This run uses the ASAP7 PDK with modified .lib files. The gates' delay, capacitance and power values were changed, so the results differ from those of the original ASAP7. The other PDK files (.lef, .gds, wire RC) are unchanged.

[src/rtl/uart_pkg.sv]
// Shared definitions for the UART receive/transmit blocks: parity modes,
// receiver state encoding and a counter-width helper.
package uart_pkg;

  localparam int PAR_NONE = 0;
  localparam int PAR_ODD  = 1;
  localparam int PAR_EVEN = 2;

  typedef enum logic [2:0] {
    ST_IDLE,
    ST_START,
    ST_DATA,
    ST_PARITY,
    ST_STOP,
    ST_WAIT_IDLE
  } rx_state_e;

  // Width needed to hold 0..n-1, never less than one bit.
  function automatic int cnt_width(input int n);
    return (n <= 2) ? 1 : $clog2(n);
  endfunction

endpackage

[src/rtl/uart_sync_fifo.sv]
// Synchronous first-word-fall-through FIFO with a registered head word.
// A push into a full FIFO is only accepted when a pop frees a slot in the same cycle.
module uart_sync_fifo
  import uart_pkg::*;
#(
  parameter int WIDTH = 8,
  parameter int DEPTH = 4
) (
  input  logic                       clk,
  input  logic                       rst_n,
  input  logic                       push,
  input  logic [WIDTH-1:0]           push_data,
  output logic                       full,
  input  logic                       pop,
  output logic [WIDTH-1:0]           head,
  output logic                       empty,
  output logic [$clog2(DEPTH):0]     count
);

  localparam int PW = cnt_width(DEPTH);
  localparam int CW = $clog2(DEPTH) + 1;

  logic [WIDTH-1:0] mem_q [DEPTH];
  logic [PW-1:0]    wr_ptr_q;
  logic [PW-1:0]    rd_ptr_q;
  logic [PW-1:0]    rd_next;
  logic [CW-1:0]    count_q;
  logic [WIDTH-1:0] head_q;
  logic             push_ok;
  logic             pop_ok;

  assign empty   = (count_q == '0);
  assign full    = (count_q == CW'(DEPTH));
  assign pop_ok  = pop & ~empty;
  assign push_ok = push & (~full | pop_ok);
  assign rd_next = rd_ptr_q + 1'b1;
  assign head    = head_q;
  assign count   = count_q;

  always_ff @(posedge clk or negedge rst_n) begin
    if (!rst_n) begin
      for (int i = 0; i < DEPTH; i++) mem_q[i] <= '0;
      wr_ptr_q <= '0;
      rd_ptr_q <= '0;
      count_q  <= '0;
      head_q   <= '0;
    end else begin
      if (push_ok) begin
        mem_q[wr_ptr_q] <= push_data;
        wr_ptr_q        <= wr_ptr_q + 1'b1;
      end
      if (pop_ok) rd_ptr_q <= rd_next;
      case ({push_ok, pop_ok})
        2'b10:   count_q <= count_q + 1'b1;
        2'b01:   count_q <= count_q - 1'b1;
        default: count_q <= count_q;
      endcase
      // The head register tracks whatever word will be at the read pointer next cycle.
      if (push_ok && (empty || (pop_ok && count_q == CW'(1)))) head_q <= push_data;
      else if (pop_ok && count_q > CW'(1))                     head_q <= mem_q[rd_next];
    end
  end

endmodule

[src/rtl/uart_rx_fifo.sv]
// UART receiver with configurable framing, error detection and a receive FIFO
// exposing a ready/valid read side.
module uart_rx_fifo
  import uart_pkg::*;
#(
  parameter int CLKS_PER_BIT = 434,
  parameter int DATA_BITS    = 8,
  parameter int PARITY       = 0,
  parameter int STOP_BITS    = 1,
  parameter int FIFO_DEPTH   = 4
) (
  input  logic                          clk,
  input  logic                          rst_n,
  input  logic                          rxd,
  output logic [DATA_BITS-1:0]          rx_data,
  output logic                          rx_valid,
  input  logic                          rx_ready,
  output logic [$clog2(FIFO_DEPTH):0]   fifo_count,
  output logic                          frame_err,
  output logic                          parity_err,
  output logic                          overrun
);

  localparam int              CNT_W     = cnt_width(CLKS_PER_BIT);
  localparam logic [CNT_W-1:0] LAST_CNT = CNT_W'(CLKS_PER_BIT - 1);
  localparam logic [CNT_W-1:0] HALF_CNT = CNT_W'(CLKS_PER_BIT / 2 - 1);
  localparam logic [3:0]      LAST_BIT  = 4'(DATA_BITS - 1);
  localparam logic            STOP_LAST = 1'(STOP_BITS - 1);
  localparam logic            ODD_MODE  = (PARITY == PAR_ODD);

  logic                 rxd_meta_q;
  logic                 rxd_s_q;
  rx_state_e            state_q;
  logic [CNT_W-1:0]     cnt_q;
  logic [3:0]           bit_idx_q;
  logic                 stop_idx_q;
  logic [DATA_BITS-1:0] shift_q;
  logic                 stop_bad_q;
  logic                 par_bad_q;
  logic                 frame_err_q;
  logic                 parity_err_q;
  logic                 overrun_q;
  logic                 bit_tick;
  logic                 final_stop;
  logic                 push_d;
  logic                 fifo_full;
  logic                 fifo_empty;

  always_ff @(posedge clk or negedge rst_n) begin
    if (!rst_n) begin
      rxd_meta_q <= 1'b1;
      rxd_s_q    <= 1'b1;
    end else begin
      rxd_meta_q <= rxd;
      rxd_s_q    <= rxd_meta_q;
    end
  end

  assign bit_tick   = (cnt_q == LAST_CNT);
  assign final_stop = (state_q == ST_STOP) && bit_tick && (stop_idx_q == STOP_LAST);
  // The word enters the FIFO in the very cycle its last stop bit is sampled.
  assign push_d     = final_stop && rxd_s_q && !stop_bad_q && !par_bad_q;

  always_ff @(posedge clk or negedge rst_n) begin
    if (!rst_n) begin
      state_q      <= ST_IDLE;
      cnt_q        <= '0;
      bit_idx_q    <= '0;
      stop_idx_q   <= 1'b0;
      shift_q      <= '0;
      stop_bad_q   <= 1'b0;
      par_bad_q    <= 1'b0;
      frame_err_q  <= 1'b0;
      parity_err_q <= 1'b0;
      overrun_q    <= 1'b0;
    end else begin
      frame_err_q  <= 1'b0;
      parity_err_q <= 1'b0;
      overrun_q    <= push_d & fifo_full & ~rx_ready;
      case (state_q)
        ST_IDLE: begin
          cnt_q      <= '0;
          bit_idx_q  <= '0;
          stop_idx_q <= 1'b0;
          stop_bad_q <= 1'b0;
          par_bad_q  <= 1'b0;
          if (!rxd_s_q) state_q <= ST_START;
        end
        ST_START: begin
          if (cnt_q == HALF_CNT) begin
            cnt_q   <= '0;
            state_q <= rxd_s_q ? ST_IDLE : ST_DATA;
          end else begin
            cnt_q <= cnt_q + 1'b1;
          end
        end
        ST_DATA: begin
          if (bit_tick) begin
            cnt_q   <= '0;
            shift_q <= {rxd_s_q, shift_q[DATA_BITS-1:1]};
            if (bit_idx_q == LAST_BIT) state_q <= (PARITY != PAR_NONE) ? ST_PARITY : ST_STOP;
            else                       bit_idx_q <= bit_idx_q + 4'd1;
          end else begin
            cnt_q <= cnt_q + 1'b1;
          end
        end
        ST_PARITY: begin
          if (bit_tick) begin
            cnt_q     <= '0;
            par_bad_q <= ((^shift_q) ^ rxd_s_q) != ODD_MODE;
            state_q   <= ST_STOP;
          end else begin
            cnt_q <= cnt_q + 1'b1;
          end
        end
        ST_STOP: begin
          if (bit_tick) begin
            cnt_q <= '0;
            if (stop_idx_q == STOP_LAST) begin
              if (!rxd_s_q || stop_bad_q) begin
                frame_err_q <= 1'b1;
                state_q     <= ST_WAIT_IDLE;
              end else begin
                parity_err_q <= par_bad_q;
                state_q      <= ST_IDLE;
              end
            end else begin
              stop_bad_q <= stop_bad_q | ~rxd_s_q;
              stop_idx_q <= 1'b1;
            end
          end else begin
            cnt_q <= cnt_q + 1'b1;
          end
        end
        ST_WAIT_IDLE: begin
          if (rxd_s_q) state_q <= ST_IDLE;
        end
        default: state_q <= ST_IDLE;
      endcase
    end
  end

  uart_sync_fifo #(
    .WIDTH(DATA_BITS),
    .DEPTH(FIFO_DEPTH)
  ) u_fifo (
    .clk      (clk),
    .rst_n    (rst_n),
    .push     (push_d),
    .push_data(shift_q),
    .full     (fifo_full),
    .pop      (rx_ready),
    .head     (rx_data),
    .empty    (fifo_empty),
    .count    (fifo_count)
  );

  assign rx_valid   = ~fifo_empty;
  assign frame_err  = frame_err_q;
  assign parity_err = parity_err_q;
  assign overrun    = overrun_q;

endmodule

[config.mk]
export PLATFORM = asap7
export DESIGN_NAME = uart_rx_fifo
export DESIGN_NICKNAME = d
export VERILOG_FILES = /design/src/rtl/uart_pkg.sv /design/src/rtl/uart_sync_fifo.sv /design/src/rtl/uart_rx_fifo.sv
export SDC_FILE = /design/constraint.sdc
export NUM_CORES = 1
export LEC_CHECK = 0
export BUFFER_PORTS_ARGS = -buffer_cell BUFx2_ASAP7_75t_R
export CAP_MARGIN = 40
export CORE_ASPECT_RATIO = 0.75
export CORE_MARGIN = 0.75
export CORE_UTILIZATION = 45
export CORNER = TC
export CTS_CLUSTER_DIAMETER = 5
export CTS_CLUSTER_SIZE = 16
export DETAILED_ROUTE_END_ITERATION = 10
export PLACE_DENSITY = 0.69
export SYNTH_ARGS = -nofsm -noshare
export SYNTH_HDL_FRONTEND = slang
export SYNTH_SLANG_ARGS = --single-unit
export TC_NLDM_LIB_FILES = /design/modified/asap7sc7p5t_AO_RVT_TT_nldm_211120.lib /design/modified/asap7sc7p5t_INVBUF_RVT_TT_nldm_220122.lib /design/modified/asap7sc7p5t_OA_RVT_TT_nldm_211120.lib /design/modified/asap7sc7p5t_SIMPLE_RVT_TT_nldm_211120.lib /design/modified/asap7sc7p5t_SEQ_RVT_TT_nldm_220123.lib
export TNS_END_PERCENT = 10
[constraint.sdc]
# times in ps, capacitances in fF
create_clock -name clk -period 1390 [get_ports clk]
set_clock_uncertainty 15 [all_clocks]
set_input_delay 69.5 -clock clk [delete_from_list [all_inputs] [get_ports clk]]
set_output_delay 69.5 -clock clk [all_outputs]
set_load 1 [all_outputs]
[asap7_excerpts/config.mk]
# Excerpt of asap7/config.mk
# A value set with ?= is a default, which the design's own settings replace.
export DONT_USE_CELLS          = *x1p*_ASAP7* *xp*_ASAP7*
export DONT_USE_CELLS          += SDF* ICG*
export IO_PLACER_H             ?= M4
export IO_PLACER_V             ?= M5
export MIN_ROUTING_LAYER       ?= M2
export MIN_CLK_ROUTING_LAYER   ?= M4
export MAX_ROUTING_LAYER       ?= M7
[asap7_excerpts/tech.lef]
# Excerpt of asap7/lef/asap7_tech_1x_201209.lef
LAYER M2
  TYPE ROUTING ;
  DIRECTION HORIZONTAL ;
  WIDTH 0.018 ;
  PITCH 0.045 0.036 ;
END M2
LAYER M3
  TYPE ROUTING ;
  DIRECTION VERTICAL ;
  PITCH 0.036 ;
  WIDTH 0.018 ;
END M3
LAYER M4
  TYPE ROUTING ;
  DIRECTION HORIZONTAL ;
  PITCH 0.048 ;
  WIDTH 0.024 ;
END M4
LAYER M5
  TYPE ROUTING ;
  DIRECTION VERTICAL ;
  PITCH 0.048 ;
  WIDTH 0.024 ;
END M5
LAYER M6
  TYPE ROUTING ;
  DIRECTION HORIZONTAL ;
  PITCH 0.064 ;
  WIDTH 0.032 ;
END M6
LAYER M7
  TYPE ROUTING ;
  DIRECTION VERTICAL ;
  PITCH 0.064 ;
  WIDTH 0.032 ;
  TYPE ROUTING ;
  DIRECTION VERTICAL ;
END M7
# Excerpt of asap7/lef/asap7sc7p5t_28_R_1x_220121a.lef
SITE asap7sc7p5t
  CLASS CORE ;
  SIZE 0.054 BY 0.270 ;
END asap7sc7p5t
[asap7_excerpts/setRC.tcl]
# Excerpt of asap7/setRC.tcl
# Resistance in kohm and capacitance in fF, per um of wire. Final timing uses extracted values instead.
set_layer_rc -layer M2 -resistance 4.62311E-02 -capacitance 1.84542E-01
set_layer_rc -layer M3 -resistance 3.63251E-02 -capacitance 1.53955E-01
set_layer_rc -layer M4 -resistance 2.03083E-02 -capacitance 1.89434E-01
set_layer_rc -layer M5 -resistance 1.93005E-02 -capacitance 1.71593E-01
set_layer_rc -layer M6 -resistance 1.18619E-02 -capacitance 1.76146E-01
set_layer_rc -layer M7 -resistance 1.25311E-02 -capacitance 1.47030E-01
set_wire_rc -signal -resistance 3.23151E-02 -capacitance 1.73323E-01
set_wire_rc -clock -resistance 5.13971E-02 -capacitance 1.44549E-01
[asap7_excerpts/modified/cells.lib]
/* modified .lib: these are not the original PDK's values */
/* An excerpt, not the whole library; the values are the modified ones that the flow read. It holds,
   for a selection of cell families, the type with the most total area after synthesis (run 1). Some
   cells of the worst setup path after layout (run 1) are included. Some of that path's arcs have
   their delay table, with only the index points near the path's slews and loads. Of an arc's
   conditions, only those that set its delay on the path are kept. Further tables are examples, with
   their first few index points only. All files have the units and conditions of the first.
   Everything else is left out. */
/* /design/modified/asap7sc7p5t_AO_RVT_TT_nldm_211120.lib (modified) */
library (asap7sc7p5t_AO_RVT_TT_nldm_211120) {
  delay_model : table_lookup;
  capacitive_load_unit (1,ff);
  leakage_power_unit : "1pW";
  time_unit : "1ps";
  voltage_unit : "1V";
  nom_voltage : 0.7;
  lu_table_template (delay_template_7x7_x1) {
    variable_1 : input_net_transition;
    variable_2 : total_output_net_capacitance;
  }
  cell (AO21x1_ASAP7_75t_R) {
    area : 0.08748;
    leakage_power () {
      value : 66.7332;
    }
    pin (Y) {
      direction : output;
      function : "(A1 * A2) + (B)";
      max_capacitance : 46.08;
      timing () {
        related_pin : "A1";
        timing_sense : positive_unate;
        timing_type : combinational;
        cell_rise (delay_template_7x7_x1) {
          index_1 ("5, 10");
          index_2 ("0.72, 1.44");
          values ( \
            "15.6505, 18.7223", \
            "16.6904, 19.7607" \
          );
        }
      }
    }
    pin (A1) {
      direction : input;
      capacitance : 0.66167;
      rise_capacitance : 0.66167;
      fall_capacitance : 0.6515;
    }
    pin (A2) {
      direction : input;
      capacitance : 0.678324;
      rise_capacitance : 0.678324;
      fall_capacitance : 0.677836;
    }
    pin (B) {
      direction : input;
      capacitance : 0.679177;
      rise_capacitance : 0.671767;
      fall_capacitance : 0.679177;
    }
  }
}
/* /design/modified/asap7sc7p5t_INVBUF_RVT_TT_nldm_220122.lib (modified) */
library (asap7sc7p5t_INVBUF_RVT_TT_nldm_211120) {
  lu_table_template (delay_template_7x7_x1) {
    variable_1 : input_net_transition;
    variable_2 : total_output_net_capacitance;
  }
  cell (BUFx12f_ASAP7_75t_R) {
    area : 0.26244;
    leakage_power () {
      value : 523.869;
    }
    pin (Y) {
      direction : output;
      function : "A";
      max_capacitance : 368.64;
      timing () {
        related_pin : "A";
        timing_sense : positive_unate;
        timing_type : combinational;
        cell_rise (delay_template_7x7_x1) {
          index_1 ("5, 10");
          index_2 ("5.76, 11.52");
          values ( \
            "26.2721, 30.7511", \
            "29.3425, 33.8163" \
          );
        }
      }
    }
    pin (A) {
      direction : input;
      capacitance : 2.81146;
      rise_capacitance : 2.81146;
      fall_capacitance : 2.80969;
    }
  }
  cell (INVx1_ASAP7_75t_R) {
    area : 0.04374;
    leakage_power () {
      value : 60.879;
    }
    pin (Y) {
      direction : output;
      function : "!A";
      max_capacitance : 46.08;
      timing () {
        related_pin : "A";
        timing_sense : negative_unate;
        timing_type : combinational;
        cell_rise (delay_template_7x7_x1) {
          index_1 ("5, 10, 20");
          index_2 ("0.72, 1.44, 2.88");
          values ( \
            "7.18344, 10.2349, 16.1985", \
            "9.04733, 12.0805, 18.0054", \
            "12.0569, 15.8793, 22.0112" \
          );
        }
      }
    }
    pin (A) {
      direction : input;
      capacitance : 0.781109;
      rise_capacitance : 0.781109;
      fall_capacitance : 0.780755;
    }
  }
}
/* /design/modified/asap7sc7p5t_OA_RVT_TT_nldm_211120.lib (modified) */
library (asap7sc7p5t_OA_RVT_TT_nldm_211120) {
  lu_table_template (delay_template_7x7_x1) {
    variable_1 : input_net_transition;
    variable_2 : total_output_net_capacitance;
  }
  power_lut_template (power_template_7x7_x1) {
    variable_1 : input_transition_time;
    variable_2 : total_output_net_capacitance;
  }
  cell (OA21x2_ASAP7_75t_R) {
    area : 0.10206;
    leakage_power () {
      value : 211.608;
    }
    pin (Y) {
      direction : output;
      function : "(A1 * B) + (A2 * B)";
      max_capacitance : 92.16;
      timing () {
        related_pin : "B";
        timing_sense : positive_unate;
        timing_type : combinational;
        when : "(A1 * !A2)";
        cell_rise (delay_template_7x7_x1) {
          index_1 ("40, 80, 160");
          index_2 ("1.44, 2.88");
          values ( \
            "46.8723, 52.8158", \
            "56.6283, 62.7336", \
            "70.2598, 76.6544" \
          );
        }
      }
      internal_power () {
        related_pin : "B";
        when : "(!A1 * A2)";
        rise_power (power_template_7x7_x1) {
          index_1 ("5, 10");
          index_2 ("1.44, 2.88, 5.76");
          values ( \
            "0.151036, 0.158335, 0.16574", \
            "0.147816, 0.154895, 0.162489" \
          );
        }
      }
    }
    pin (A1) {
      direction : input;
      capacitance : 0.599059;
      rise_capacitance : 0.590917;
      fall_capacitance : 0.599059;
    }
    pin (A2) {
      direction : input;
      capacitance : 0.631682;
      rise_capacitance : 0.630638;
      fall_capacitance : 0.631682;
    }
    pin (B) {
      direction : input;
      capacitance : 0.618466;
      rise_capacitance : 0.618466;
      fall_capacitance : 0.61032;
    }
  }
}
/* /design/modified/asap7sc7p5t_SIMPLE_RVT_TT_nldm_211120.lib (modified) */
library (asap7sc7p5t_SIMPLE_RVT_TT_nldm_211120) {
  lu_table_template (delay_template_7x7_x1) {
    variable_1 : input_net_transition;
    variable_2 : total_output_net_capacitance;
  }
  power_lut_template (power_template_7x7_x1) {
    variable_1 : input_transition_time;
    variable_2 : total_output_net_capacitance;
  }
  cell (AND3x1_ASAP7_75t_R) {
    area : 0.08748;
    leakage_power () {
      value : 112.851;
    }
    pin (Y) {
      direction : output;
      function : "(A * B * C)";
      max_capacitance : 46.08;
      timing () {
        related_pin : "A";
        timing_sense : positive_unate;
        timing_type : combinational;
        cell_rise (delay_template_7x7_x1) {
          index_1 ("5, 10, 20");
          index_2 ("0.72, 1.44");
          values ( \
            "28.0361, 32.8776", \
            "29.6947, 34.5967", \
            "33.3633, 38.1244" \
          );
        }
      }
    }
    pin (A) {
      direction : input;
      capacitance : 0.524882;
      rise_capacitance : 0.524301;
      fall_capacitance : 0.524882;
    }
    pin (B) {
      direction : input;
      capacitance : 0.492183;
      rise_capacitance : 0.492183;
      fall_capacitance : 0.48158;
    }
    pin (C) {
      direction : input;
      capacitance : 0.491538;
      rise_capacitance : 0.491538;
      fall_capacitance : 0.479957;
    }
  }
  cell (NAND2x1_ASAP7_75t_R) {
    area : 0.08748;
    leakage_power () {
      value : 69.339;
    }
    pin (Y) {
      direction : output;
      function : "(!A) + (!B)";
      max_capacitance : 46.08;
      timing () {
        related_pin : "B";
        timing_sense : negative_unate;
        timing_type : combinational;
        cell_rise (delay_template_7x7_x1) {
          index_1 ("160, 320");
          index_2 ("0.72, 1.44");
          values ( \
            "46.5597, 58.785", \
            "66.055, 81.9666" \
          );
        }
      }
      internal_power () {
        related_pin : "B";
        rise_power (power_template_7x7_x1) {
          index_1 ("5, 10, 20");
          index_2 ("0.72, 1.44, 2.88");
          values ( \
            "0.188078, 0.19556, 0.201619", \
            "0.180679, 0.186541, 0.193321", \
            "0.173359, 0.177819, 0.184575" \
          );
        }
      }
    }
    pin (A) {
      direction : input;
      capacitance : 1.11891;
      rise_capacitance : 1.11891;
      fall_capacitance : 1.07799;
    }
    pin (B) {
      direction : input;
      capacitance : 1.11907;
      rise_capacitance : 1.11739;
      fall_capacitance : 1.11907;
    }
  }
  cell (NOR2x1_ASAP7_75t_R) {
    area : 0.08748;
    leakage_power () {
      value : 80.4215;
    }
    pin (Y) {
      direction : output;
      function : "(!A * !B)";
      max_capacitance : 46.08;
      timing () {
        related_pin : "A";
        timing_sense : negative_unate;
        timing_type : combinational;
        cell_rise (delay_template_7x7_x1) {
          index_1 ("5, 10");
          index_2 ("0.72, 1.44");
          values ( \
            "12.06, 15.7057", \
            "14.0138, 17.6883" \
          );
        }
      }
    }
    pin (A) {
      direction : input;
      capacitance : 0.901224;
      rise_capacitance : 0.867369;
      fall_capacitance : 0.901224;
    }
    pin (B) {
      direction : input;
      capacitance : 0.915462;
      rise_capacitance : 0.915462;
      fall_capacitance : 0.913239;
    }
  }
  cell (OR3x1_ASAP7_75t_R) {
    area : 0.08748;
    leakage_power () {
      value : 109.653;
    }
    pin (Y) {
      direction : output;
      function : "(A) + (B) + (C)";
      max_capacitance : 46.08;
      timing () {
        related_pin : "B";
        timing_sense : positive_unate;
        timing_type : combinational;
        cell_fall (delay_template_7x7_x1) {
          index_1 ("40, 80");
          index_2 ("5.76, 11.52");
          values ( \
            "98.5912, 132.631", \
            "111.845, 146.311" \
          );
        }
      }
    }
    pin (A) {
      direction : input;
      capacitance : 0.567849;
      rise_capacitance : 0.567849;
      fall_capacitance : 0.565836;
    }
    pin (B) {
      direction : input;
      capacitance : 0.53094;
      rise_capacitance : 0.520073;
      fall_capacitance : 0.53094;
    }
    pin (C) {
      direction : input;
      capacitance : 0.531214;
      rise_capacitance : 0.519334;
      fall_capacitance : 0.531214;
    }
  }
  cell (OR5x1_ASAP7_75t_R) {
    area : 0.11664;
    pin (Y) {
      direction : output;
      function : "(A) + (B) + (C) + (D) + (E)";
      max_capacitance : 46.08;
      timing () {
        related_pin : "E";
        timing_sense : positive_unate;
        timing_type : combinational;
        cell_fall (delay_template_7x7_x1) {
          index_1 ("40, 80, 160");
          index_2 ("5.76, 11.52, 23.04, 46.08");
          values ( \
            "134.056, 170.588, 238.566, 371.803", \
            "143.209, 179.89, 247.744, 381.005", \
            "155.552, 192.932, 261.576, 394.85" \
          );
        }
      }
    }
    pin (A) {
      direction : input;
      capacitance : 0.495995;
      rise_capacitance : 0.495995;
      fall_capacitance : 0.494685;
    }
    pin (B) {
      direction : input;
      capacitance : 0.45088;
      rise_capacitance : 0.43983;
      fall_capacitance : 0.45088;
    }
    pin (C) {
      direction : input;
      capacitance : 0.449286;
      rise_capacitance : 0.437918;
      fall_capacitance : 0.449286;
    }
    pin (D) {
      direction : input;
      capacitance : 0.449891;
      rise_capacitance : 0.438759;
      fall_capacitance : 0.449891;
    }
    pin (E) {
      direction : input;
      capacitance : 0.485706;
      rise_capacitance : 0.473769;
      fall_capacitance : 0.485706;
    }
  }
  cell (TIEHIx1_ASAP7_75t_R) {
    area : 0.04374;
    leakage_power () {
      value : 1.0522;
    }
    pin (H) {
      direction : output;
      function : "1";
    }
  }
  cell (XNOR2x2_ASAP7_75t_R) {
    area : 0.16038;
    leakage_power () {
      value : 264.921;
    }
    pin (Y) {
      direction : output;
      function : "(A * B) + (!A * !B)";
      max_capacitance : 92.16;
      timing () {
        related_pin : "A";
        timing_sense : positive_unate;
        timing_type : combinational;
        when : "B";
        cell_rise (delay_template_7x7_x1) {
          index_1 ("5, 10, 20");
          index_2 ("1.44, 2.88, 5.76");
          values ( \
            "21.0035, 24.5481, 30.6354", \
            "22.1109, 25.655, 31.7435", \
            "24.2671, 27.7996, 33.8654" \
          );
        }
      }
    }
    pin (A) {
      direction : input;
      capacitance : 0.855936;
      rise_capacitance : 0.852186;
      fall_capacitance : 0.855936;
    }
    pin (B) {
      direction : input;
      capacitance : 0.827506;
      rise_capacitance : 0.827506;
      fall_capacitance : 0.735478;
    }
  }
}
/* /design/modified/asap7sc7p5t_SEQ_RVT_TT_nldm_220123.lib (modified) */
library (asap7sc7p5t_SEQ_RVT_TT_nldm_220123) {
  lu_table_template (delay_template_7x7) {
    variable_1 : input_net_transition;
    variable_2 : total_output_net_capacitance;
  }
  power_lut_template (passive_power_template_7x1) {
    variable_1 : input_transition_time;
  }
  cell (DFFASRHQNx1_ASAP7_75t_R) {
    area : 0.37908;
    leakage_power () {
      value : 285.669;
    }
    pin (QN) {
      direction : output;
      function : "IQN";
      max_capacitance : 46.08;
      timing () {
        related_pin : "CLK";
        timing_sense : non_unate;
        timing_type : rising_edge;
        cell_fall (delay_template_7x7) {
          index_1 ("40, 80");
          index_2 ("5.76, 11.52, 23.04");
          values ( \
            "165.451, 204.613, 274.74", \
            "180.337, 219.506, 289.651" \
          );
        }
      }
    }
    pin (CLK) {
      direction : input;
      capacitance : 0.467528;
      rise_capacitance : 0.467528;
      fall_capacitance : 0.465707;
      internal_power () {
        when : "(!D * !RESETN * !SETN * !QN)";
        rise_power (passive_power_template_7x1) {
          index_1 ("5, 10");
          values ( \
            "0.170889, 0.169029" \
          );
        }
      }
    }
    pin (D) {
      direction : input;
      capacitance : 0.567296;
      rise_capacitance : 0.567296;
      fall_capacitance : 0.564343;
    }
    pin (RESETN) {
      direction : input;
      capacitance : 0.747188;
      rise_capacitance : 0.747188;
      fall_capacitance : 0.744697;
    }
    pin (SETN) {
      direction : input;
      capacitance : 1.09024;
      rise_capacitance : 1.08801;
      fall_capacitance : 1.09024;
    }
    ff (IQN,IQNN) {
      clear : "!SETN";
      clocked_on : "CLK";
      next_state : "!D";
      preset : "!RESETN";
    }
  }
}
# results with the modified .lib
* After elaboration in Yosys (flattened, before gate mapping)
Index checks and enable logic that the tools add are counted.
** Cells by class
- Add/sub/neg operators :: 6
- Magnitude comparators :: 4
- Eq/ne operators :: 22
- Mux-type cells :: 42
- Bitwise operators :: 14
- Reduce and logical (&&, ||, !) cells :: 30
** Operator list (number)
- $mux 8 :: 5
- $bwmux 32 :: 1
- $mux 3 :: 9
- $pmux 9 s3 :: 1
- $ne 2x2->1 const B :: 10
- $mux 9 :: 2
- $pmux 3 s6 :: 1
- $bmux 8 s2 :: 1
- $demux 8 s2 :: 1
- $mux 1 :: 13
- $reduce_bool 2->1 :: 5
- $add 9x1->9 const B :: 1
- $eq 3x3->1 const B :: 3
- $eq 9x8->1 const B :: 1
- $eq 9x9->1 const B :: 1
- $logic_and 1x1->1 :: 9
- $mux 4 :: 2
- $pmux 4 s2 :: 1
- $reduce_and 8->1 :: 1
- $reduce_xor 8->1 :: 1
- $eq 3x1->1 const B :: 2
- $eq 3x2->1 const B :: 2
- $ge 3x3->1 const B :: 2
- $logic_not 3->1 :: 2
- other kinds (23) :: 41
** Word-level totals
- Flip-flop bits (word level) :: 79
- Bits of input ports :: 4
- Output and inout bits :: 15
- Word-level logic and storage cells :: 138

* Logic depth before layout (Yosys ltp)
Gate-level depths: netlist (run 1).
- Depth after elaboration :: 9
- Mapped depth :: 9
- Mapped depth without buffers :: 6

* Hierarchy
Synthesis (run 1) repeated with hierarchy kept, for this count alone.
** Second synthesis, totals
- Cells, all modules :: 455
- Area, all modules :: 63.642 um^2
** By module, submodules not included
- uart_sync_fifo :: times used 1, cells an instance 278, area an instance 37.558 um^2, sequential area each 17.817 um^2
- uart_rx_fifo :: times used 1, cells an instance 177, area an instance 26.084 um^2, sequential area each 12.131 um^2

* Worst setup path after synthesis (run 1)
OpenSTA, ideal clock, no wires.
- Path kind :: register to register
- From :: reg cnt_q[0]
- To :: reg u_fifo.mem_q[17] (netlist bit)
- Setup time :: 43.8 ps
- Arrival :: 622.9 ps
- Required time :: 1331.2 ps
- Setup slack :: 708.3 ps
- Stages on the path, launching flop included :: 9
- Buffers on the path :: 3
- Clock period less this slack :: 681.7 ps
- Cells stage by stage :: DFFASRHQNx1 -> OR4x1 -> OR3x1 -> BUFx3 -> OR5x1 -> BUFx6f -> BUFx12f -> NAND2x1 -> OA21x2
** On the way
- Longest elaborated chain between the ends :: 7
** RTL lines
- from (decl) :: line uart_rx_fifo.sv:34 : logic [CNT_W-1:0] cnt_q;
- from (signal assigned) :: line uart_rx_fifo.sv:94 : cnt_q <= cnt_q + 1'b1;
- from (signal assigned) :: line uart_rx_fifo.sv:104 : cnt_q <= cnt_q + 1'b1;
- from (signal assigned) :: line uart_rx_fifo.sv:113 : cnt_q <= cnt_q + 1'b1;
- $eq 9x9->1 :: line uart_rx_fifo.sv:59 : assign bit_tick = (cnt_q == LAST_CNT);
- $logic_and 1x1->1 (2 in a row) :: line uart_rx_fifo.sv:60 : assign final_stop = (state_q == ST_STOP) && bit_tick && (stop_idx_q == STOP_LAST);
- $logic_and 1x1->1 (3 in a row) :: line uart_rx_fifo.sv:62 : assign push_d = final_stop && rxd_s_q && !stop_bad_q && !par_bad_q;
- $and 1x1->1 :: line uart_sync_fifo.sv:35 : assign push_ok = push & (~full | pop_ok);
- to (signal, indexed assignment) :: line uart_sync_fifo.sv:49 : mem_q[wr_ptr_q] <= push_data;
- to (decl) :: line uart_sync_fifo.sv:23 : logic [WIDTH-1:0] mem_q [DEPTH];
Every way passes these cells.
A chain may end at the register's enable or synchronous reset.

* Worst setup path in the final report (run 1)
- From :: reg cnt_q[0]
- To :: reg u_fifo.mem_q[10] (netlist bit)
Same word-level chain as after synthesis.

* Cells and area after synthesis (run 1), for the excerpt's cell types
** Cells by type
- DFFASRHQNx1 :: number 79, area of all instances 29.947 um^2
- OA21x2 :: number 53, area of all instances 5.409 um^2
- NAND2x1 :: number 57, area of all instances 4.986 um^2
- INVx1 :: number 66, area of all instances 2.887 um^2
- AO21x1 :: number 31, area of all instances 2.712 um^2
- XNOR2x2 :: number 13, area of all instances 2.085 um^2
- OR3x1 :: number 15, area of all instances 1.312 um^2
- NOR2x1 :: number 13, area of all instances 1.137 um^2
- BUFx12f :: number 4, area of all instances 1.050 um^2
- AND3x1 :: number 11, area of all instances 0.962 um^2
- OR5x1 :: number 6, area of all instances 0.700 um^2
- TIEHIx1 :: number 1, area of all instances 0.044 um^2
- other types (20) :: number 88, area of all instances 9.973 um^2
- all cells :: number 437, area of all instances 63.204 um^2

* Slew, load and delay along the final worst setup path (run 1)
Extracted parasitics: loads include the wires, and delays are computed at the effective capacitance, not at the whole load.
** Start of the path
- Path kind :: register to register
- Launch clock arrival :: 122.2 ps
** Arcs
- DFFASRHQNx1 :: timing arc CLK -> QN, edges rise -> fall, wire delay to the input 0.0 ps, input slew 44.2 ps, load capacitance 6.31 fF, cell delay 170.5 ps
- OR4x1 :: timing arc B -> Y, edges fall -> fall, wire delay to the input 0.5 ps, input slew 111.2 ps, load capacitance 3.19 fF, cell delay 117.8 ps
- OR3x1 :: timing arc B -> Y, edges fall -> fall, wire delay to the input 0.3 ps, input slew 59.5 ps, load capacitance 7.13 fF, cell delay 112.7 ps
- OR5x1 :: timing arc E -> Y, edges fall -> fall, wire delay to the input 1.0 ps, input slew 101.6 ps, load capacitance 16.12 fF, cell delay 208.3 ps
- NAND2x1 :: timing arc B -> Y, edges fall -> rise, wire delay to the input 5.2 ps, input slew 224.5 ps, load capacitance 0.77 fF, cell delay 55.4 ps
- OA21x2 :: timing arc B -> Y, edges rise -> rise, wire delay to the input 0.1 ps, input slew 59.9 ps, load capacitance 0.61 fF, cell delay 48.3 ps
** At the end point
- Arrival :: 842.3 ps
- Required time :: 1464.1 ps
- Setup slack :: 621.8 ps

# results with the modified .lib
==> results.cfg, run 1 <==
[cts]
cts-root-buf = BUFx4_ASAP7_75t_R
clkLatencyLatePin_ps = 123
post_cts_setup_repair_buffer_count = 0
cts_buffers = 9
clkSlewWorstSetupHoldPaths_ps = 44
clock_sinks = 79
tritoncts = built
cts-htree-levels = 3
cts.hold.buffers_added = 6
cts_buffer_depth = 2

[final_layout]
final_layout_size_suffix_gt1_share_pct = 26.02
layoutNonFillerInstCount = 612
antenna-diode-count = 0
finish.net_count = 537
area_delta_synth_final_pct = 11.72

[critical_path]
worst_setup_path_start_kind = flip-flop
crit_fanout = 16
worst_path_max_delay_cell = OR5x1_ASAP7_75t_R
critical_path_class = flip-flop to flip-flop
path_cells = OR4x1, OR3x1, OR5x1, NAND2x1, OA21x2
endpoint_kind = flip-flop
path_buf_inv = 0
timing.critical_path.arrival_ps = 842
critPathRequiredTime_ps = 1464
crit_family = simple AND/OR/NAND/NOR gates
worst_path_largest_cell_delay_ps = 208

[routing]
drt.antenna.violating_nets = 0
finalWirelength_microns = 1118
dr.first_iter.drc_count = 93
drt_pre_antenna_iters = 4
route.detailed.vias_per_inst = 7.044
route.top_layer_used = M5
m4_wirelength_microns = 104
m3RoutedLength_microns = 518
drc = 0
wl_per_cell_microns = 1.827
routedLengthm2_microns = 480
num_vias = 4311

[yosys]
syn_area_per_cell_sq_um = 0.1446
synth.distinct_cells = 32
synth_largest_area_cell = DFFASRHQNx1_ASAP7_75t_R
portion_of_synthesized_cell_area_occupied_by_the_leading_cell_type_pct = 47.38
synth-seq-cells = 79
mappedNetlistArea_sq_um = 63.20
syn-instance-count = 437
netlist_top_cells_area = DFFASRHQNx1_ASAP7_75t_R, OA21x2_ASAP7_75t_R, NAND2x1_ASAP7_75t_R, INVx1_ASAP7_75t_R, AO21x1_ASAP7_75t_R
synth-warning-count = 1
yosysSeqAreaShare_pct = 47.38
async_reset_ff_share_pct = 100.0
synth_most_common_cell = DFFASRHQNx1_ASAP7_75t_R
yosys_most_used_dff = DFFASRHQNx1_ASAP7_75t_R
synth_commonest_cells = DFFASRHQNx1_ASAP7_75t_R, INVx1_ASAP7_75t_R, NAND2x1_ASAP7_75t_R

[die]
die-area_sq_um = 178.6
start_util_pct = 46.31
placementRows = 37
die_h_microns = 11.76
num_io_pins = 19
die_width_microns = 15.18
placeableCoreArea_sq_um = 136.5

[power_and_ir_drop]
power.internal_mw = 0.07891
power.net_switching_mw = 0.05344
power_frac_clock_pct = 35.2
power.share.switching_pct = 40.36
powerDensity_nw_per_um2 = 1875
share_comb_of_total_power_pct = 32.7
static_leak_nw = 52.02
ir_worst_vdd_v = 0.0008330
sequentialPowerShare_pct = 32.0

[timing]
fmax_mhz = 1302
finalMaxSlewViolations = 0
final_worst_path_cycle_share_pct = 55.26
rsz0062_at_grt = false
minimum_clock_period_ps = 768.2
setup_tns_ps = 0
hold_violations = 0
final-setup-viol-count = 0
worst_slew_margin_rel_pct = 14.96
worst_pin_slew_ps = 272.1

[placement]
number_of_buffers_inserted_by_port_buffering = 18
detailedPlacementHpwl_microns = 766.3
routabilityCongestion = 0.5808
placedCellCount = 590

[flow_run]
maxCapViolCount = 0

[grt]
first_global_vias = 3851
grt_pass1_wl_microns = 1852
globalRouteTotalUtil_pct = 8.092
overflow = 0
pin_count_of_the_biggest_net_entering_global_routing = 51

[run_status]
run_status = finished, final reports clean

[worst_hold_path]
class_of_the_tightest_hold_or_removal_check = input pin to async pin
worst paths after layout:
check | from | to | slack (ps) | depth (start not counted)
hold / removal | rst_n | u_fifo.head[0]$_DFFE_PN0P_ | 4 | 3
setup reg to reg | cnt_q[0]$_DFFE_PN0P_ | u_fifo.mem_q[10]$_DFFE_PN0P_ | 622 | 5
hold reg to reg | rxd_meta_q$_DFF_PN1_ | rxd_s_q$_DFF_PN1_ | 68 | 1
max in group asynchronous | rst_n | rxd_meta_q$_DFF_PN1_ | 1238 | 3
setup / recovery | cnt_q[0]$_DFFE_PN0P_ | u_fifo.mem_q[10]$_DFFE_PN0P_ | 622 | 5
min in group clk | rxd | rxd_meta_q$_DFF_PN1_ | 16 | 4
layout by cell type, fill, tap and decap left out, types with 4 or more instances in the layout:
master | netlist | layout
AND4x1_ASAP7_75t_R | 7 | 7
OR5x1_ASAP7_75t_R | 6 | 6
OR3x1_ASAP7_75t_R | 15 | 15
NAND2x1_ASAP7_75t_R | 57 | 57
BUFx4_ASAP7_75t_R | 0 | 10
OR4x1_ASAP7_75t_R | 8 | 8
OAI21x1_ASAP7_75t_R | 6 | 6
DFFASRHQNx1_ASAP7_75t_R | 79 | 79
NOR2x1_ASAP7_75t_R | 13 | 13
AO21x1_ASAP7_75t_R | 31 | 31
TIEHIx1_ASAP7_75t_R | 1 | 79
INVx1_ASAP7_75t_R | 66 | 66
XNOR2x2_ASAP7_75t_R | 13 | 13
BUFx3_ASAP7_75t_R | 1 | 4
OA21x2_ASAP7_75t_R | 53 | 53
AND2x2_ASAP7_75t_R | 7 | 7
OA211x2_ASAP7_75t_R | 17 | 17
AO221x1_ASAP7_75t_R | 10 | 10
BUFx2_ASAP7_75t_R | 12 | 23
AND3x1_ASAP7_75t_R | 11 | 11
tightest hold or removal path, cell delays in order:
cell and delay, ps:
BUFx2_ASAP7_75t_R 23, BUFx4_ASAP7_75t_R 47, BUFx8_ASAP7_75t_R 78
per-layer routing:
layer	track usage, %	vias to the layer above
M1	-	1588
M2	21.09	2457
M3	14.81	246
M4	2.299	20
M5	1.709	0
M6	0	0
M7	0	-
flip-flops by register name, summed over array words and instances (netlist names):
signal,flops
bit_idx_q,4
cnt_q,9
frame_err,1
overrun,1
par_bad_q,1
parity_err,1
rxd_meta_q,1
rxd_s_q,1
shift_q,8
state_q,3
stop_bad_q,1
stop_idx_q,1
u_fifo.count,3
u_fifo.head,8
u_fifo.mem_q,32
u_fifo.rd_ptr_q,2
u_fifo.wr_ptr_q,2
final cells by class:
cell class / instances / area, sq um
fill: 695 / 65.87
sequential: 79 / 29.95
multi-input combinational: 269 / 27.67
tie: 79 / 3.455
inverter: 67 / 2.945
timing repair buffer: 28 / 2.231
tap: 74 / 2.158
clock buffer: 15 / 2.129
clock inverter: 1 / 0.07290
metrics by stage:
stage / setup WS, ps / hold slack [ps] / total power, mW / area (sq um) / utilization, %
6_report: 621.8 / 3.922 / 0.1324 / 70.61 / 51.74
5_1_grt: 601.5 / 2.464 / 0.1382 / 70.61 / 51.74
4_1_cts: 629.4 / 7.793 / 0.1330 / 70.61 / 51.74
3_5_place_dp: 639.2 / 64.39 / 0.08659 / 67.87 / 49.73
3_3_place_gp: 651.4 / 64.44 / 0.08625 / 67.87 / 49.73
2_1_floorplan: 708.3 / 6.232 / 0.07702 / 66.62 / -
power by group through the flow:
stage	logic, mW	registers (mW)	clock network [mW]
final	0.0434	0.0424	0.0467
after global routing	0.0460	0.0429	0.0493
after CTS	0.0434	0.0424	0.0472
after detailed placement	0.0428	0.0438	0
after global placement	0.0425	0.0437	0
after floorplan	0.0343	0.0427	0
kinds of logic after synthesis:
group | Yosys count | share of synthesized area, %
AOI/OAI and AO/OA | 121 | 20.23
other | 1 | 0.06920
buffers and inverters | 88 | 8.766
and+or+nand+nor | 134 | 20.00
xor gates and xnor gates | 14 | 3.552
DFF | 79 | 47.38
Note: power is estimated with default switching activity, not from simulation.
==> inputs of run 2 (changes only) <==
- PLACE_DENSITY: 0.69 -> 0.72
- clock period: 1390 -> 683 ps (I/O delays scaled with it)
# results with the modified .lib
==> results.cfg, run 2 (synthesis results as in run 1) <==
[run_status]
run_status = finished, final reports clean

[cts]
cts_buffer_depth = 2
clkSlewWorstSetupHoldPaths_ps = 42
clock_sinks = 79
tritoncts = built
cts-root-buf = BUFx4_ASAP7_75t_R
post_cts_setup_repair_buffer_count = 0
cts-htree-levels = 3
cts_buffers = 9
clkLatencyLatePin_ps = 122

[timing]
hold_ws_ps = 18.28
final-setup-viol-count = 0
worst_pin_slew_ps = 211.6
final_worst_path_cycle_share_pct = 92.82
fmax_mhz = 1577
hold_violations = 0
minimum_clock_period_ps = 634.0
setup_tns_ps = 0
worst_slew_margin_rel_pct = 33.88
rsz0062_at_grt = false
finalMaxSlewViolations = 0

[die]
placementRows = 37
start_util_pct = 46.31
die-area_sq_um = 178.6
die_h_microns = 11.76
placeableCoreArea_sq_um = 136.5
die_width_microns = 15.18
num_io_pins = 19

[critical_path]
path_buf_inv = 2
path_cells = INVx1, OR3x1, OR3x1, OR5x1, BUFx3, NAND2x1, OA21x2
worst_path_max_delay_cell = DFFASRHQNx1_ASAP7_75t_R
endpoint_kind = flip-flop
worst_path_largest_cell_delay_ps = 150
cpMostUsedCell = OR3x1_ASAP7_75t_R
worstRegToRegCells = 7
timing.critical_path.arrival_ps = 709
cp.depth = 7
crit_fanout = 16
crit_family = simple AND/OR/NAND/NOR gates
worst_setup_path_start_kind = flip-flop
critical_path_class = flip-flop to flip-flop
critPathRequiredTime_ps = 758

[final_layout]
largest_reg_flops = 32
most_frequent_cells_in_the_layout = DFFASRHQNx1_ASAP7_75t_R, TIEHIx1_ASAP7_75t_R, INVx1_ASAP7_75t_R
register_with_the_most_flip_flops = u_fifo.mem_q
num-fill-cells = 670
finish.net_count = 553
biggestRegsByFlops = u_fifo.mem_q x32, cnt_q x9
area_delta_synth_final_pct = 12.71
final_layout_size_suffix_gt1_share_pct = 28.16
antenna-diode-count = 0

[routing]
drc = 0
wl_per_cell_microns = 1.822
drt.antenna.violating_nets = 0
route.detailed.vias_per_inst = 6.920
dr.first_iter.drc_count = 136
finalWirelength_microns = 1144
num_vias = 4346
drt_pre_antenna_iters = 4

[worst_hold_path]
whs_path_depth = 5
class_of_the_tightest_hold_or_removal_check = input pin to flip-flop

[power_and_ir_drop]
powerDensity_nw_per_um2 = 3543
ir_worst_vdd_v = 0.001335
static_leak_nw = 52.98

[grt]
grt_pass1_wl_microns = 1862
globalRouteTotalUtil_pct = 8.241
first_global_vias = 3835
overflow = 0
pin_count_of_the_biggest_net_entering_global_routing = 41

[placement]
routabilityCongestion = 0.5777
detailedPlacementHpwl_microns = 807.4
number_of_buffers_inserted_by_port_buffering = 18

[flow_run]
maxCapViolCount = 0
run 2: cell count changes in the layout (fill, tap and decap cells not counted):
cell	delta
BUFx3_ASAP7_75t_R	+11
BUFx2_ASAP7_75t_R	+6
INVx3_ASAP7_75t_R	+3
BUFx16f_ASAP7_75t_R	-2
BUFx8_ASAP7_75t_R	-2
run 2: what timing repair did:
action / 4_1_cts / 5_1_grt
hold buffers: 11 / 0
gates resized for setup: 0 / 0
endpoints found under the setup margin: 0 / 0
endpoints found under the hold margin: 49 / 0
run 2: path summary, 6_finish.rpt:
check,slack (ps),startpoint,endpoint
worst max-delay path,49,cnt_q[6]$_DFFE_PN0P_,u_fifo.mem_q[19]$_DFFE_PN0P_
worst min-delay path,18,rxd,rxd_meta_q$_DFF_PN1_
worst max register to register,49,cnt_q[6]$_DFFE_PN0P_,u_fifo.mem_q[19]$_DFFE_PN0P_
worst min register to register,61,rxd_meta_q$_DFF_PN1_,rxd_s_q$_DFF_PN1_
max in group asynchronous,464,rst_n,rxd_s_q$_DFF_PN1_
min in group asynchronous,19,rst_n,u_fifo.mem_q[28]$_DFFE_PN0P_
run 2: cell type report:
class,instances,area [sq um],share of cell area (%)
Sequential cell,79,29.95,42.04
Multi-Input combinational cell,269,27.67,38.85
Timing Repair Buffer,44,3.455,4.851
Tie cell,79,3.455,4.851
Inverter,67,2.945,4.134
Tap cell,74,2.158,3.029
Clock buffer,12,1.312,1.842
Clock inverter,4,0.2916,0.4093
run 2: metal layers:
metal / share of wire (%) / routed length (microns) / global-route usage, % / vias up
M6: 0 / 0 / 0 / 0
M1: - / - / - / 1620
M5: 1.2 / 14 / 1.590 / 0
M3: 45 / 517 / 14.90 / 287
M4: 13 / 150 / 3.392 / 17
M7: 0 / 0 / 0 / -
M2: 40 / 463 / 20.85 / 2422
run 2: report_power, final:
group	switching, mW	internal [mW]
clock network	0.0496	0.0279
registers	0.00975	0.0767
logic	0.0490	0.0393
total	0.108	0.144
run 2: metrics by stage:
| step | power, mW | setup WS (ps) | utilization (%) | instance area (sq um) | std cells |
|---|---|---|---|---|---|
| final | 0.2524 | 49.04 | 52.20 | 71.24 | 628 |
| after global routing | 0.2636 | 27.67 | 52.20 | 71.24 | 628 |
| after CTS | 0.2535 | 49.06 | 52.20 | 71.24 | 628 |
| after detailed placement | 0.1765 | 55.66 | 50.43 | 68.83 | 601 |
| after global placement | 0.1753 | 60.02 | 50.43 | 68.83 | 601 |
| after floorplan | 0.1567 | 1.311 | - | 66.62 | 515 |
run 2: worst min-delay path: cells and delay by family:
family	cells	cell delay (ps)
buf+inv	5	159
==> inputs of run 3 (changes only) <==
- CORE_ASPECT_RATIO: 0.75 -> 0.9
# results with the modified .lib
==> results.cfg, run 3 (synthesis results as in run 1) <==
[run_status]
run_status = finished, final reports clean

[critical_path]
worstRegToRegCells = 7
path_buf_inv = 2
path_cells = INVx1, OR3x1, OR3x1, OR5x1, BUFx3, NAND2x1, OA21x2
worst_path_largest_cell_delay_ps = 147
endpoint_kind = flip-flop
source_of_the_worst_register_to_register_timing_path = cnt_q[6]$_DFFE_PN0P_
timing.critical_path.arrival_ps = 716
ff2ff_setup_slack_ps = 43
worst_r2r_endpoint = u_fifo.mem_q[30]$_DFFE_PN0P_
critPathRequiredTime_ps = 759
worst_setup_path_start_kind = flip-flop
crit_family = simple AND/OR/NAND/NOR gates
crit_fanout = 12
cpMostUsedCell = OR3x1_ASAP7_75t_R
worst_path_max_delay_cell = DFFASRHQNx1_ASAP7_75t_R
critical_path_class = flip-flop to flip-flop

[power_and_ir_drop]
static_leak_nw = 53.16
power.net_switching_mw = 0.1038
power.internal_mw = 0.1445
power_frac_clock_pct = 30.3
sequentialPowerShare_pct = 34.4
ir_worst_vdd_v = 0.001237
powerDensity_nw_per_um2 = 3474
power.share.switching_pct = 41.80
share_comb_of_total_power_pct = 35.3

[final_layout]
largest_reg_flops = 32
finish.net_count = 553
final_layout_size_suffix_gt1_share_pct = 27.90
num-fill-cells = 737
antenna-diode-count = 0
biggestRegsByFlops = u_fifo.mem_q x32, cnt_q x9
register_with_the_most_flip_flops = u_fifo.mem_q
most_frequent_cells_in_the_layout = DFFASRHQNx1_ASAP7_75t_R, TIEHIx1_ASAP7_75t_R, INVx1_ASAP7_75t_R
area_delta_synth_final_pct = 13.15

[die]
die_h_microns = 12.74
die_width_microns = 13.99
placeableCoreArea_sq_um = 138.1
die-area_sq_um = 178.3
start_util_pct = 45.77
num_io_pins = 19
placementRows = 41

[cts]
cts-root-buf = BUFx4_ASAP7_75t_R
clkSlewWorstSetupHoldPaths_ps = 42
cts_buffers = 9
clkLatencyLatePin_ps = 122
clock_sinks = 79
cts-htree-levels = 3
cts.hold.buffers_added = 10
cts_buffer_depth = 2
tritoncts = built
post_cts_setup_repair_buffer_count = 0

[routing]
num_vias = 4247
wl_per_cell_microns = 1.718
route.detailed.vias_per_inst = 6.699
m3RoutedLength_microns = 548
m4_wirelength_microns = 77
drc = 0
drt.antenna.violating_nets = 0
dr.first_iter.drc_count = 78
routedLengthm2_microns = 446
finalWirelength_microns = 1089
drt_pre_antenna_iters = 3

[timing]
fmax_mhz = 1562
final_worst_path_cycle_share_pct = 93.72
worst_pin_slew_ps = 190.2
hold_ws_ps = 3.554
hold_violations = 0
worst_slack_ps = 42.91
worst_slew_margin_rel_pct = 40.55
finalMaxSlewViolations = 0
rsz0062_at_grt = false
final-setup-viol-count = 0
minimum_clock_period_ps = 640.1
setup_tns_ps = 0

[grt]
globalRouteTotalUtil_pct = 7.885
overflow = 0
grt_pass1_wl_microns = 1835
first_global_vias = 3872
pin_count_of_the_biggest_net_entering_global_routing = 47

[placement]
number_of_buffers_inserted_by_port_buffering = 18
detailedPlacementHpwl_microns = 780.6
pre_cts_ws_ps = 55.19
routabilityCongestion = 0.5378

[worst_hold_path]
class_of_the_tightest_hold_or_removal_check = input pin to flip-flop
hold_path.startpoint = rx_ready
timing.hold.worst_endpoint = overrun$_DFF_PN0_
whs_path_depth = 4

[flow_run]
maxCapViolCount = 0
## run 3: cell count changes in the layout (fill, tap and decap cells not counted), sizes merged
cell  delta
INV      -2
## run 3: metal layers
| layer | vias up | share of wire (%) | GRT usage [%] |
|---|---|---|---|
| M1 | 1618 | - | - |
| M2 | 2400 | 41 | 19.52 |
| M3 | 208 | 50 | 15.44 |
| M4 | 21 | 7.1 | 2.180 |
| M5 | 0 | 1.5 | 1.706 |
| M6 | 0 | 0 | 0 |
| M7 | - | 0 | 0 |
## run 3: worst max path at each step
stage	endpoint	slack, ps	depth (start not counted)	startpoint
floorplan	u_fifo.mem_q[17]$_DFFE_PN0P_	1	8	cnt_q[0]$_DFFE_PN0P_
global placement	u_fifo.mem_q[27]$_DFFE_PN0P_	63	7	cnt_q[6]$_DFFE_PN0P_
detailed placement	u_fifo.mem_q[30]$_DFFE_PN0P_	55	7	cnt_q[6]$_DFFE_PN0P_
CTS	u_fifo.mem_q[30]$_DFFE_PN0P_	48	7	cnt_q[6]$_DFFE_PN0P_
global route	u_fifo.mem_q[26]$_DFFE_PN0P_	31	7	cnt_q[6]$_DFFE_PN0P_
finish	u_fifo.mem_q[30]$_DFFE_PN0P_	43	7	cnt_q[6]$_DFFE_PN0P_
## run 3: stage by stage
stage,instance area [sq um],std cells,util [%],total power [mW]
2_1_floorplan,66.62,515,-,0.1567
3_5_place_dp,69.15,610,50.08,0.1755
5_1_grt,71.51,634,51.79,0.2595
4_1_cts,71.51,634,51.79,0.2500
6_report,71.51,634,51.79,0.2484
3_3_place_gp,69.15,610,50.08,0.1744
## run 3: worst reg2reg max path, delay by kind of cell (launching register included)
kind / cells / stage delay [ps]
simple gates: 4 / 305
flops: 1 / 147
buf+inv: 2 / 100
compound gates: 1 / 43
## run 3: area by class of cell
cell class / instances / area, sq um / area share (%)
flip-flops and latches: 79 / 29.95 / 41.88
multi-input cells: 269 / 27.67 / 38.70
repair buffers: 44 / 3.572 / 4.995
tie cells: 79 / 3.455 / 4.832
inverters: 67 / 2.945 / 4.118
well taps: 82 / 2.391 / 3.344
clock buffers: 12 / 1.385 / 1.937
clock inverters: 2 / 0.1458 / 0.2039
## run 3: power by group through the flow
stage	Clock (mW)	Combinational (mW)	Sequential (mW)
floorplan	0	0.0698	0.0869
global placement	0	0.0863	0.0881
detailed placement	0	0.0873	0.0882
CTS	0.0761	0.0885	0.0855
global route	0.0801	0.0933	0.0861
finish	0.0753	0.0877	0.0854
